--- src/rtl/cpu_control_unit.sv ---
// Instruction-sequencing FSM: fetches a 16-bit word over imem req/ack, decodes it, drives the PC controls and the ALU start/done handshake.
// Shortest fetch is 3 cycles (FETCH, WAIT_MEM, DECODE). run only gates leaving FETCH; a missing imem_ack ends in a sticky fault and HALT.
module cpu_control_unit #(
    parameter int unsigned MEM_TIMEOUT = 15
) (
    input  logic        CLK,
    input  logic        RESET_N,
    input  logic        run,
    output logic        imem_req,
    input  logic        imem_ack,
    input  logic [15:0] imem_data,
    output logic        pc_en,
    output logic        pc_ld_en,
    output logic [7:0]  pc_ld,
    output logic [15:0] ir,
    output logic [3:0]  alu_op,
    output logic        alu_start,
    input  logic        alu_done,
    input  logic        flag_z,
    input  logic        flag_c,
    output logic        illegal,
    output logic        fault,
    output logic        halted
);

    localparam logic [7:0] TIMEOUT_W = 8'(MEM_TIMEOUT);

    localparam logic [3:0] OP_NOP = 4'h0;
    localparam logic [3:0] OP_JMP = 4'h8;
    localparam logic [3:0] OP_JZ  = 4'h9;
    localparam logic [3:0] OP_JC  = 4'hA;
    localparam logic [3:0] OP_HLT = 4'hF;

    typedef enum logic [2:0] {
        S_FETCH    = 3'd0,
        S_WAIT_MEM = 3'd1,
        S_DECODE   = 3'd2,
        S_EXECUTE  = 3'd3,
        S_WAIT_ALU = 3'd4,
        S_HALT     = 3'd5
    } state_e;

    state_e      state_q, state_d;
    logic [15:0] ir_q, ir_d;
    logic [7:0]  cnt_q, cnt_d;
    logic        fault_q, fault_d;

    logic [3:0]  op;
    logic        op_alu;
    logic        op_illegal;
    logic        op_hlt;
    logic        take_branch;

    assign op = ir_q[15:12];

    // Flags are consumed combinationally, so they are sampled in the DECODE cycle itself.
    always_comb begin
        op_alu      = 1'b0;
        op_illegal  = 1'b0;
        op_hlt      = 1'b0;
        take_branch = 1'b0;
        case (op)
            OP_NOP:                            ;
            4'h1, 4'h2, 4'h3, 4'h4,
            4'h5, 4'h6, 4'h7:                  op_alu      = 1'b1;
            OP_JMP:                            take_branch = 1'b1;
            OP_JZ:                             take_branch = flag_z;
            OP_JC:                             take_branch = flag_c;
            OP_HLT:                            op_hlt      = 1'b1;
            default:                           op_illegal  = 1'b1;
        endcase
    end

    always_ff @(posedge CLK or negedge RESET_N) begin
        if (!RESET_N) begin
            state_q <= S_FETCH;
            ir_q    <= 16'h0000;
            cnt_q   <= 8'h00;
            fault_q <= 1'b0;
        end else begin
            state_q <= state_d;
            ir_q    <= ir_d;
            cnt_q   <= cnt_d;
            fault_q <= fault_d;
        end
    end

    always_comb begin
        state_d = state_q;
        ir_d    = ir_q;
        cnt_d   = cnt_q;
        fault_d = fault_q;
        case (state_q)
            S_FETCH: begin
                if (run) begin
                    cnt_d   = 8'h00;
                    state_d = S_WAIT_MEM;
                end
            end
            S_WAIT_MEM: begin
                // An ack in the final allowed cycle still wins over the timeout.
                if (imem_ack) begin
                    ir_d    = imem_data;
                    state_d = S_DECODE;
                end else if (cnt_q == TIMEOUT_W) begin
                    fault_d = 1'b1;
                    state_d = S_HALT;
                end else begin
                    cnt_d = cnt_q + 8'h01;
                end
            end
            S_DECODE: begin
                if (op_alu) begin
                    state_d = S_EXECUTE;
                end else if (op_hlt) begin
                    state_d = S_HALT;
                end else begin
                    state_d = S_FETCH;
                end
            end
            S_EXECUTE: begin
                state_d = S_WAIT_ALU;
            end
            S_WAIT_ALU: begin
                if (alu_done) begin
                    state_d = S_FETCH;
                end
            end
            S_HALT: begin
                state_d = S_HALT;
            end
            default: begin
                state_d = S_FETCH;
            end
        endcase
    end

    always_comb begin
        imem_req  = 1'b0;
        pc_en     = 1'b0;
        pc_ld_en  = 1'b0;
        pc_ld     = 8'h00;
        alu_op    = 4'h0;
        alu_start = 1'b0;
        illegal   = 1'b0;
        halted    = 1'b0;
        case (state_q)
            S_WAIT_MEM: begin
                imem_req = 1'b1;
            end
            S_DECODE: begin
                if (take_branch) begin
                    pc_ld_en = 1'b1;
                    pc_ld    = ir_q[7:0];
                end else if (!op_hlt) begin
                    pc_en   = 1'b1;
                    illegal = op_illegal;
                end
            end
            S_EXECUTE: begin
                alu_start = 1'b1;
                alu_op    = op;
            end
            S_WAIT_ALU: begin
                alu_op = op;
            end
            S_HALT: begin
                halted = 1'b1;
            end
            default: ;
        endcase
    end

    assign ir    = ir_q;
    assign fault = fault_q;

endmodule

--- config.mk ---
export PLATFORM = asap7
export DESIGN_NAME = cpu_control_unit
export DESIGN_NICKNAME = d
export VERILOG_FILES = /design/src/rtl/cpu_control_unit.sv
export SDC_FILE = /design/constraint.sdc
export NUM_CORES = 1
export LEC_CHECK = 0
export ABC_CLOCK_PERIOD_IN_PS = 455
export BUFFER_PORTS_ARGS = -buffer_cell BUFx2_ASAP7_75t_R
export CAP_MARGIN = 40
export CORE_UTILIZATION = 28
export CORNER = BC
export DETAILED_ROUTE_END_ITERATION = 8
export PLACE_DENSITY = 0.49
export SYNTH_ARGS = -nofsm -noshare
export SYNTH_HDL_FRONTEND = slang
export SYNTH_SLANG_ARGS = --single-unit
--- constraint.sdc ---
# times in ps, capacitances in fF
create_clock -name CLK -period 455 [get_ports CLK]
set_clock_uncertainty 5 [all_clocks]
set_input_delay 91 -clock CLK [delete_from_list [all_inputs] [get_ports CLK]]
set_output_delay 91 -clock CLK [all_outputs]
set_load 5 [all_outputs]
--- asap7_excerpts/config.mk ---
# Some lines of asap7/config.mk
# A value set with ?= is a default, which the design's own settings replace.
export DONT_USE_CELLS          = *x1p*_ASAP7* *xp*_ASAP7*
export DONT_USE_CELLS          += SDF* ICG*
export MIN_ROUTING_LAYER       ?= M2
export MIN_CLK_ROUTING_LAYER   ?= M4
export MAX_ROUTING_LAYER       ?= M7
--- asap7_excerpts/tech.lef ---
# Some lines of asap7/lef/asap7_tech_1x_201209.lef
LAYER M2
  TYPE ROUTING ;
  DIRECTION HORIZONTAL ;
  WIDTH 0.018 ;
  PITCH 0.045 0.036 ;
END M2
LAYER M3
  TYPE ROUTING ;
  DIRECTION VERTICAL ;
  PITCH 0.036 ;
  WIDTH 0.018 ;
END M3
LAYER M4
  TYPE ROUTING ;
  DIRECTION HORIZONTAL ;
  PITCH 0.048 ;
  WIDTH 0.024 ;
END M4
LAYER M5
  TYPE ROUTING ;
  DIRECTION VERTICAL ;
  PITCH 0.048 ;
  WIDTH 0.024 ;
END M5
LAYER M6
  TYPE ROUTING ;
  DIRECTION HORIZONTAL ;
  PITCH 0.064 ;
  WIDTH 0.032 ;
END M6
LAYER M7
  TYPE ROUTING ;
  DIRECTION VERTICAL ;
  PITCH 0.064 ;
  WIDTH 0.032 ;
  TYPE ROUTING ;
  DIRECTION VERTICAL ;
END M7
# Some lines of asap7/lef/asap7sc7p5t_28_R_1x_220121a.lef
SITE asap7sc7p5t
  CLASS CORE ;
  SIZE 0.054 BY 0.270 ;
END asap7sc7p5t
--- asap7_excerpts/setRC.tcl ---
# Some lines of asap7/setRC.tcl
# Resistance in kohm and capacitance in fF, per um of wire. Final timing uses extracted values instead.
set_layer_rc -layer M2 -resistance 4.62311E-02 -capacitance 1.84542E-01
set_layer_rc -layer M3 -resistance 3.63251E-02 -capacitance 1.53955E-01
set_layer_rc -layer M4 -resistance 2.03083E-02 -capacitance 1.89434E-01
set_layer_rc -layer M5 -resistance 1.93005E-02 -capacitance 1.71593E-01
set_layer_rc -layer M6 -resistance 1.18619E-02 -capacitance 1.76146E-01
set_layer_rc -layer M7 -resistance 1.25311E-02 -capacitance 1.47030E-01
set_wire_rc -signal -resistance 3.23151E-02 -capacitance 1.73323E-01
set_wire_rc -clock -resistance 5.13971E-02 -capacitance 1.44549E-01
--- asap7_excerpts/cells.lib ---
/* Excerpt of the cell library that the flow read, with its values unchanged. Cells: for some kinds
   of gate, the type with the most instances after synthesis. It also covers part of the worst setup
   path after layout. Delay tables are given for some arcs of that path, cut to the rows and columns
   near its slews and loads. Units and nominal conditions, the same in each file, are given once.
   Everything else is left out. */
/* asap7/lib/NLDM/asap7sc7p5t_AO_RVT_FF_nldm_211120.lib.gz */
library (asap7sc7p5t_AO_RVT_FF_nldm_211120) {
  delay_model : table_lookup;
  capacitive_load_unit (1,ff);
  leakage_power_unit : "1pW";
  time_unit : "1ps";
  voltage_unit : "1V";
  nom_temperature : 0;
  nom_voltage : 0.77;
  operating_conditions (PVT_0P77V_0C) {
    process : 1;
    temperature : 0;
    voltage : 0.77;
  }
  cell (AO21x2_ASAP7_75t_R) {
    area : 0.10206;
    leakage_power () {
      value : 117.924;
    }
    pin (Y) {
      direction : output;
      function : "(A1 * A2) + (B)";
    }
    pin (A1) {
      direction : input;
      capacitance : 0.619635;
      rise_capacitance : 0.619635;
      fall_capacitance : 0.612907;
    }
    pin (A2) {
      direction : input;
      capacitance : 0.635558;
      rise_capacitance : 0.635482;
      fall_capacitance : 0.635558;
    }
    pin (B) {
      direction : input;
      capacitance : 0.635811;
      rise_capacitance : 0.628616;
      fall_capacitance : 0.635811;
    }
  }
}
/* asap7/lib/NLDM/asap7sc7p5t_INVBUF_RVT_FF_nldm_220122.lib.gz */
library (asap7sc7p5t_INVBUF_RVT_FF_nldm_211120) {
  lu_table_template (delay_template_7x7_x1) {
    variable_1 : input_net_transition;
    variable_2 : total_output_net_capacitance;
  }
  cell (BUFx2_ASAP7_75t_R) {
    area : 0.0729;
    pin (Y) {
      direction : output;
      function : "A";
      timing () {
        related_pin : "A";
        timing_sense : positive_unate;
        timing_type : combinational;
        cell_rise (delay_template_7x7_x1) {
          index_1 ("10, 20, 40");
          index_2 ("2.88, 5.76");
          values ( \
            "16.6819, 20.7855", \
            "19.4002, 23.4934", \
            "23.184, 27.2907" \
          );
        }
      }
    }
    pin (A) {
      direction : input;
      capacitance : 0.577042;
      rise_capacitance : 0.577042;
      fall_capacitance : 0.576706;
    }
  }
  cell (INVx1_ASAP7_75t_R) {
    area : 0.04374;
    leakage_power () {
      value : 32.6162;
    }
    pin (Y) {
      direction : output;
      function : "!A";
      timing () {
        related_pin : "A";
        timing_sense : negative_unate;
        timing_type : combinational;
        cell_fall (delay_template_7x7_x1) {
          index_1 ("20, 40, 80");
          index_2 ("2.88, 5.76");
          values ( \
            "14.3589, 21.2492", \
            "18.6943, 27.2499", \
            "24.021, 35.6269" \
          );
        }
      }
    }
    pin (A) {
      direction : input;
      capacitance : 0.683716;
      rise_capacitance : 0.683678;
      fall_capacitance : 0.683716;
    }
  }
}
/* asap7/lib/NLDM/asap7sc7p5t_SIMPLE_RVT_FF_nldm_211120.lib.gz */
library (asap7sc7p5t_SIMPLE_RVT_FF_nldm_250407) {
  lu_table_template (delay_template_7x7) {
    variable_1 : input_net_transition;
    variable_2 : total_output_net_capacitance;
  }
  cell (AND3x1_ASAP7_75t_R) {
    area : 0.08748;
    cell_leakage_power : 64.4823;
    leakage_power () {
      value : 64.4823;
    }
    pin (Y) {
      direction : output;
      function : "(A * B * C)";
    }
    pin (A) {
      direction : input;
      capacitance : 0.653322;
      rise_capacitance : 0.652422;
      fall_capacitance : 0.653322;
    }
    pin (B) {
      direction : input;
      capacitance : 0.612447;
      rise_capacitance : 0.612447;
      fall_capacitance : 0.601276;
    }
    pin (C) {
      direction : input;
      capacitance : 0.645417;
      rise_capacitance : 0.645417;
      fall_capacitance : 0.633478;
    }
  }
  cell (NOR2x1_ASAP7_75t_R) {
    area : 0.08748;
    cell_leakage_power : 45.8729;
    leakage_power () {
      value : 45.8729;
    }
    pin (Y) {
      direction : output;
      function : "(!A * !B)";
    }
    pin (A) {
      direction : input;
      capacitance : 1.08944;
      rise_capacitance : 1.05275;
      fall_capacitance : 1.08944;
    }
    pin (B) {
      direction : input;
      capacitance : 1.10419;
      rise_capacitance : 1.10419;
      fall_capacitance : 1.10223;
    }
  }
  cell (OR3x2_ASAP7_75t_R) {
    area : 0.10206;
    pin (Y) {
      direction : output;
      function : "(A) + (B) + (C)";
      timing () {
        related_pin : "A";
        timing_sense : positive_unate;
        timing_type : combinational;
        cell_fall (delay_template_7x7) {
          index_1 ("20, 40, 80");
          index_2 ("5.76, 11.52, 23.04");
          values ( \
            "34.4338, 42.3575, 56.557", \
            "39.9826, 47.9098, 62.1098", \
            "48.1743, 56.2906, 70.7073" \
          );
        }
      }
    }
    pin (A) {
      direction : input;
      capacitance : 0.654571;
      rise_capacitance : 0.654571;
      fall_capacitance : 0.653536;
    }
    pin (B) {
      direction : input;
      capacitance : 0.613134;
      rise_capacitance : 0.601292;
      fall_capacitance : 0.613134;
    }
    pin (C) {
      direction : input;
      capacitance : 0.643408;
      rise_capacitance : 0.630368;
      fall_capacitance : 0.643408;
    }
  }
}
/* asap7/lib/NLDM/asap7sc7p5t_SEQ_RVT_FF_nldm_220123.lib */
library (asap7sc7p5t_SEQ_RVT_FF_nldm_220123) {
  lu_table_template (delay_template_7x7) {
    variable_1 : input_net_transition;
    variable_2 : total_output_net_capacitance;
  }
  cell (DFFASRHQNx1_ASAP7_75t_R) {
    area : 0.37908;
    leakage_power () {
      value : 190.671;
    }
    pin (QN) {
      direction : output;
      function : "IQN";
      timing () {
        related_pin : "CLK";
        timing_sense : non_unate;
        timing_type : rising_edge;
        cell_rise (delay_template_7x7) {
          index_1 ("10, 20, 40");
          index_2 ("2.88, 5.76, 11.52");
          values ( \
            "47.8334, 57.5094, 74.0094", \
            "50.5411, 60.2201, 76.7139", \
            "54.4694, 64.1477, 80.6348" \
          );
        }
      }
    }
    pin (CLK) {
      direction : input;
      capacitance : 0.503152;
      rise_capacitance : 0.503152;
      fall_capacitance : 0.502958;
    }
    pin (D) {
      direction : input;
      capacitance : 0.623429;
      rise_capacitance : 0.623429;
      fall_capacitance : 0.620511;
    }
    pin (RESETN) {
      direction : input;
      capacitance : 0.802909;
      rise_capacitance : 0.802909;
      fall_capacitance : 0.800303;
    }
    pin (SETN) {
      direction : input;
      capacitance : 1.16446;
      rise_capacitance : 1.16211;
      fall_capacitance : 1.16446;
    }
    ff (IQN,IQNN) {
      clear : "!SETN";
      clocked_on : "CLK";
      next_state : "!D";
      preset : "!RESETN";
    }
  }
}
## Word-level counts from Yosys, hierarchy flattened

Cells that the tools add are included.
W data, S select, Z words.

| cells by class | value |
|---|---|
| muxes and demuxes | 29 |
| add/sub/neg operators | 1 |
| bitwise logic cells | 1 |
| reduce and logical (&&, ||, !) cells | 10 |
| equality and inequality tests | 22 |

Operators by type and width:

| kind | number |
|---|---|
| $mux W8 | 5 |
| $mux W3 | 6 |
| $pmux W3 S6 | 1 |
| $eq A4 B3 Y1 const B | 4 |
| $eq A4 B4 Y1 const B | 4 |
| $pmux W8 S2 | 1 |
| $mux W1 | 14 |
| $reduce_or A12 Y1 | 1 |
| $add A8 B1 Y8 const B | 1 |
| $eq A4 B2 Y1 const B | 2 |
| $eq A8 B4 Y1 const B | 1 |
| $ne A2 B2 Y1 const B | 4 |
| $reduce_or A7 Y1 | 1 |
| $eq A3 B2 Y1 const B | 2 |
| $eq A3 B3 Y1 const B | 2 |
| $reduce_and A3 Y1 | 2 |
| $eq A4 B1 Y1 const B | 1 |
| $logic_not A4 Y1 | 1 |
| $mux W4 | 1 |
| $reduce_and A4 Y1 | 1 |
| $eq A3 B1 Y1 const B | 1 |
| $logic_not A3 Y1 | 1 |
| $ne A3 B3 Y1 const B | 1 |
| $pmux W1 S3 | 1 |
| other kinds (4) | 4 |

| word-level totals | value |
|---|---|
| input bits | 23 |
| output and inout port bits | 35 |
| bits in registers | 28 |
| logic and storage cells | 67 |

## Logic depth before layout (Yosys ltp)

| depth | value |
|---|---|
| depth in word-level cells | 6 |
| mapped depth | 7 |
| depth with buffers taken out | 5 |

## Worst setup path after synthesis

OpenSTA, ideal clock, no wires.

| path | value |
|---|---|
| path kind | input-to-output |
| start | in flag_c |
| end | out pc_ld_en |
| stages | 5 |
| arrival time | 189.1 ps |
| data required time | 359.0 ps |
| slack | 169.9 ps |
| buffers on the path | 1 |
| cell sequence | OAI21x1 AO21x1 OR4x1 BUFx2 INVx1 |

| on the way | value |
|---|---|
| cells in the longest elaborated chain, start to end | 3 |

RTL lines:

| item | RTL line | text |
|---|---|---|
| start: declaration | 20 | `input logic flag_c,` |
| $pmux W1 S3 | 62 | `case (op)` |
| $mux W1 | 152 | `if (take_branch) begin` |
| $mux W1 | 147 | `case (state_q)` |
| end: declaration | 13 | `output logic pc_ld_en,` |

No other way between the ends.

## Worst setup path in the final report

| path | value |
|---|---|
| start | reg state_q[1] |
| end | out imem_req |

| on the way | value |
|---|---|
| cells in the longest elaborated chain, start to end | 2 |

RTL lines:

| item | RTL line | text |
|---|---|---|
| start: declaration | 43 | `state_e state_q, state_d;` |
| start signal: assignment | 81 | `state_q <= state_d;` |
| $eq A3 B1 Y1 | 147 |  |
| $mux W1 | 147 |  |
| end: declaration | 9 | `output logic imem_req,` |

No other way between the ends.

## Use of the excerpt's cells after synthesis

Instances and area:

| cell | number | total area (sq um) |
|---|---|---|
| INVx1 | 31 | 1.356 |
| DFFASRHQNx1 | 28 | 10.614 |
| AND3x1 | 19 | 1.662 |
| AO21x2 | 17 | 1.735 |
| NOR2x1 | 16 | 1.400 |
| BUFx2 | 7 | 0.510 |
| OR3x2 | 2 | 0.204 |
| other types (22) | 71 | 7.654 |
| all cells | 191 | 25.136 |

## Cell delays on the worst setup path of the routed design

Extracted parasitics: loads include the wires, and delays are computed at the effective capacitance, not at the whole load.

| launch | value |
|---|---|
| path kind | reg-to-output |
| clock arrival at the launching flip-flop | 39.2 ps |

Arcs:

| cell | pins | transitions | wire delay to the input (ps) | input transition (ps) | load (fF) | cell delay (ps) | output arrival (ps) |
|---|---|---|---|---|---|---|---|
| DFFASRHQNx1 | CLK to QN | rise to rise | 0.0 | 36.8 | 9.20 | 72.7 | 111.9 |
| INVx1 | A to Y | rise to fall | 1.6 | 66.1 | 5.25 | 30.6 | 144.1 |
| OR3x2 | A to Y | fall to fall | 0.3 | 41.4 | 6.46 | 41.0 | 185.4 |
| INVx4 | A to Y | fall to rise | 0.5 | 24.4 | 19.84 | 20.1 | 206.1 |
| BUFx2 | A to Y | rise to rise | 0.6 | 38.4 | 5.22 | 25.9 | 232.6 |

| end of the path | value |
|---|---|
| arrival time | 233.2 ps |
| data required time | 359.0 ps |
| slack | 125.8 ps |

==> summary.txt <==
Clk sink count: 28
HP Class: reg -> reg
Post-synth top flop: DFFASRHQNx1
Endpoints failing setup: 0
Endpoint class of the critical path: output pin
Overflow after GRT: 0
Max cap viols: 0
TNS Setup: 0 ps
Fraction of registers with async set/reset: 1.00
Syn. warnings: 1
Final non-filler cell area: 31.5 um^2
Initial DRC Count: 47
Routability cong.: 0.523
Slew Viols, Final: 0
PD cells: 16800 nW/um^2
Root Driver: BUFx2
Cell Chain, Critical Path: INVx1, OR3x2, INVx4, BUFx2
Minimum period implied by the final worst setup slack: 329 ps
Vias per Instance: 5.92
Post-DP Area: 31.2 um^2
Port Buffers: 57
CORE AREA: 86.3 um^2
Vias in the first global route: 1958
Longest Clk Path Bufs: 2
DRC Markers: 0
Inserted Clock Buffers: 3
Worst-Margin Slew: 99.0 ps
Cell Int Power: 0.267 mW
Post-CTS setup buffers: 0
Clock Power Share: 0.077
Yosys cell types: 29
Post-CTS Hold Buffers: 0
Routed WL: 563 um
Pre-antenna DRT Iters: 3
Share of cells above drive strength 1: 0.348
Relative slew slack: 0.691
Die W: 11.5 um
Cts repair resizes: 0
Worst setup SP type: flop
GRT Util Overall: 0.0540
Layout Area Growth over Synthesis: 25.3%
CP Class: reg -> out
Ant. Diodes: 0
Largest net degree at the start of global routing: 29
# H-tree levels: 1
CP max FO: 23
Fin. Hold Viols: 0
Final HPWL DP: 425 um
Period utilisation layout: 0.723
CP arrival: 233 ps
WL per Instance: 1.68 um
Via Count: 1984
Clk Latency, worst-skew pair: 39 ps
Yosys reg bits: 28
RSZ-0062 raised after global routing: false
DRT antenna net count: 0
Worst Setup SP: state_q[1]
Share of power burned in registers: 0.343
Seq/Total Area, Yosys: 0.422
Die Span Y: 11.5 um
Die area: 132 um^2
Critical R2R Launch: state_q[1]
Status: finished, final reports clean
Switch share: 0.494
Final net count: 291
FP Rows: 34
Maximum VDD drop: 2.89 mV
F_max: 3040 MHz
Initial Util: 0.291
Required time of the critical path: 359 ps
P_sw: 0.261 mW
Global-route wire length before repair: 929 um
CTS tree: done
Mapped Cells: 191
CP max stage delay: 73 ps
Cell Area, Synth: 25.1 um^2
P_leak: 14.1 nW
Hold wc startpoint: fault
Crit-path slowest cell: DFFASRHQNx1
Mean cell area of the mapped netlist: 0.132 um^2
Number of placed I/O pins: 58
Gate power share: 0.580
Clock slew at reported path FFs: 37 ps
cells by family (layout without fill, tap and decap cells):
family	after synthesis	count (layout)	share of synthesized area
buffers and inverters	45	94	0.110
and+or+nand+nor	73	73	0.273
other	1	28	0.00174
DFF	28	28	0.422
AOI/OAI and AO/OA	44	44	0.193
cell type report:
class / instances / area [um^2]
fillers: 486 / 54.7
multi-input cells: 117 / 11.7
flip-flops and latches: 28 / 10.6
repair buffers: 57 / 4.16
well taps: 68 / 1.98
inverters: 33 / 1.53
tie cells: 28 / 1.22
clock buffers: 3 / 0.219
clock inverters: 1 / 0.0729
power by group through the flow:
| stage | sequential (mW) | clock (mW) | combinational, mW |
|---|---|---|---|
| 5_1_grt | 0.185 | 0.0438 | 0.322 |
| 4_1_cts | 0.182 | 0.0417 | 0.310 |
| 3_3_place_gp | 0.185 | 0 | 0.309 |
| 6_report | 0.181 | 0.0406 | 0.306 |
| 3_5_place_dp | 0.184 | 0 | 0.309 |
| 2_1_floorplan | 0.159 | 0 | 0.290 |
critical path, delay by kind of cell (launching register included):
| kind | cells | cell delay (ps) |
|---|---|---|
| flip-flops | 1 | 73 |
| buffers and inverters | 3 | 77 |
| AND/OR/NAND/NOR | 1 | 41 |
metrics by stage:
| stage | total power [mW] | setup slack (ps) | util | cells | hold WS [ps] |
|---|---|---|---|---|---|
| 5_1_grt | 0.551 | 114 | 0.365 | 335 | 45.2 |
| 3_3_place_gp | 0.494 | 138 | 0.362 | 331 | 41.3 |
| 6_report | 0.528 | 126 | 0.365 | 335 | 42.2 |
| 3_5_place_dp | 0.494 | 136 | 0.362 | 331 | 42.2 |
| 2_1_floorplan | 0.449 | 170 | - | 218 | 46.4 |
| 4_1_cts | 0.533 | 123 | 0.365 | 335 | 43.1 |
cell usage in the layout, fill, tap and decap left out, drive strengths merged:
cell / synthesis / routed
OR2: 2 / 2
OAI21: 4 / 4
BUF: 12 / 60
TIEHI: 1 / 28
OR5: 2 / 2
AND4: 7 / 7
NOR2: 16 / 16
INV: 33 / 34
DFFASRHQN: 28 / 28
AOI21: 4 / 4
OR4: 5 / 5
AO211: 1 / 1
NAND3: 1 / 1
AND2: 3 / 3
OA21: 2 / 2
OR3: 8 / 8
OA22: 1 / 1
AND3: 19 / 19
AND5: 3 / 3
AOI211: 2 / 2
AO221: 1 / 1
AO32: 1 / 1
NAND2: 7 / 7
AO21: 28 / 28
cell usage after synthesis, types with 2 or more instances:
cell         count  share of area
OR3x2            2         0.0081
AND3x1          19          0.066
AND5x1           3          0.014
OR4x1            5          0.020
AO21x2          17          0.069
AND2x2           3          0.010
NOR2x1          16          0.056
AOI21x1          4          0.019
OR3x1            6          0.021
INVx4            2         0.0070
AND4x1           7          0.028
AO21x1          11          0.038
AOI211x1         2          0.014
OA21x2           2         0.0081
OR2x2            2         0.0070
BUFx2            7          0.020
NAND2x1          6          0.021
INVx1           31          0.054
DFFASRHQNx1     28           0.42
OR5x1            2         0.0093
OAI21x1          4          0.019
BUFx6f           5          0.029
sequential cells by signal, indices dropped and copies added (netlist names):
name     flops
ir          16
state_q      3
cnt_q        8
fault        1
path summary, 6_finish.rpt:
path,end,slack (ps),cells after the start
setup / recovery,imem_req,126,4
hold / removal,fault,42,2
setup reg to reg,state_q[1],219,5
hold reg to reg,fault,42,2
max in group asynchronous,ir[6],366,1
min in group asynchronous,state_q[2],50,1
routing by layer:
| metal | track usage | vias to the layer above | routed length (um) |
|---|---|---|---|
| M1 | - | 769 | - |
| M2 | 0.117 | 1095 | 229 |
| M3 | 0.105 | 87 | 266 |
| M4 | 0.0243 | 33 | 40 |
| M5 | 0.0174 | 0 | 26 |
| M6 | 0 | 0 | 0 |
| M7 | 0 | - | 0 |
Power figures use the tool's default switching activity.
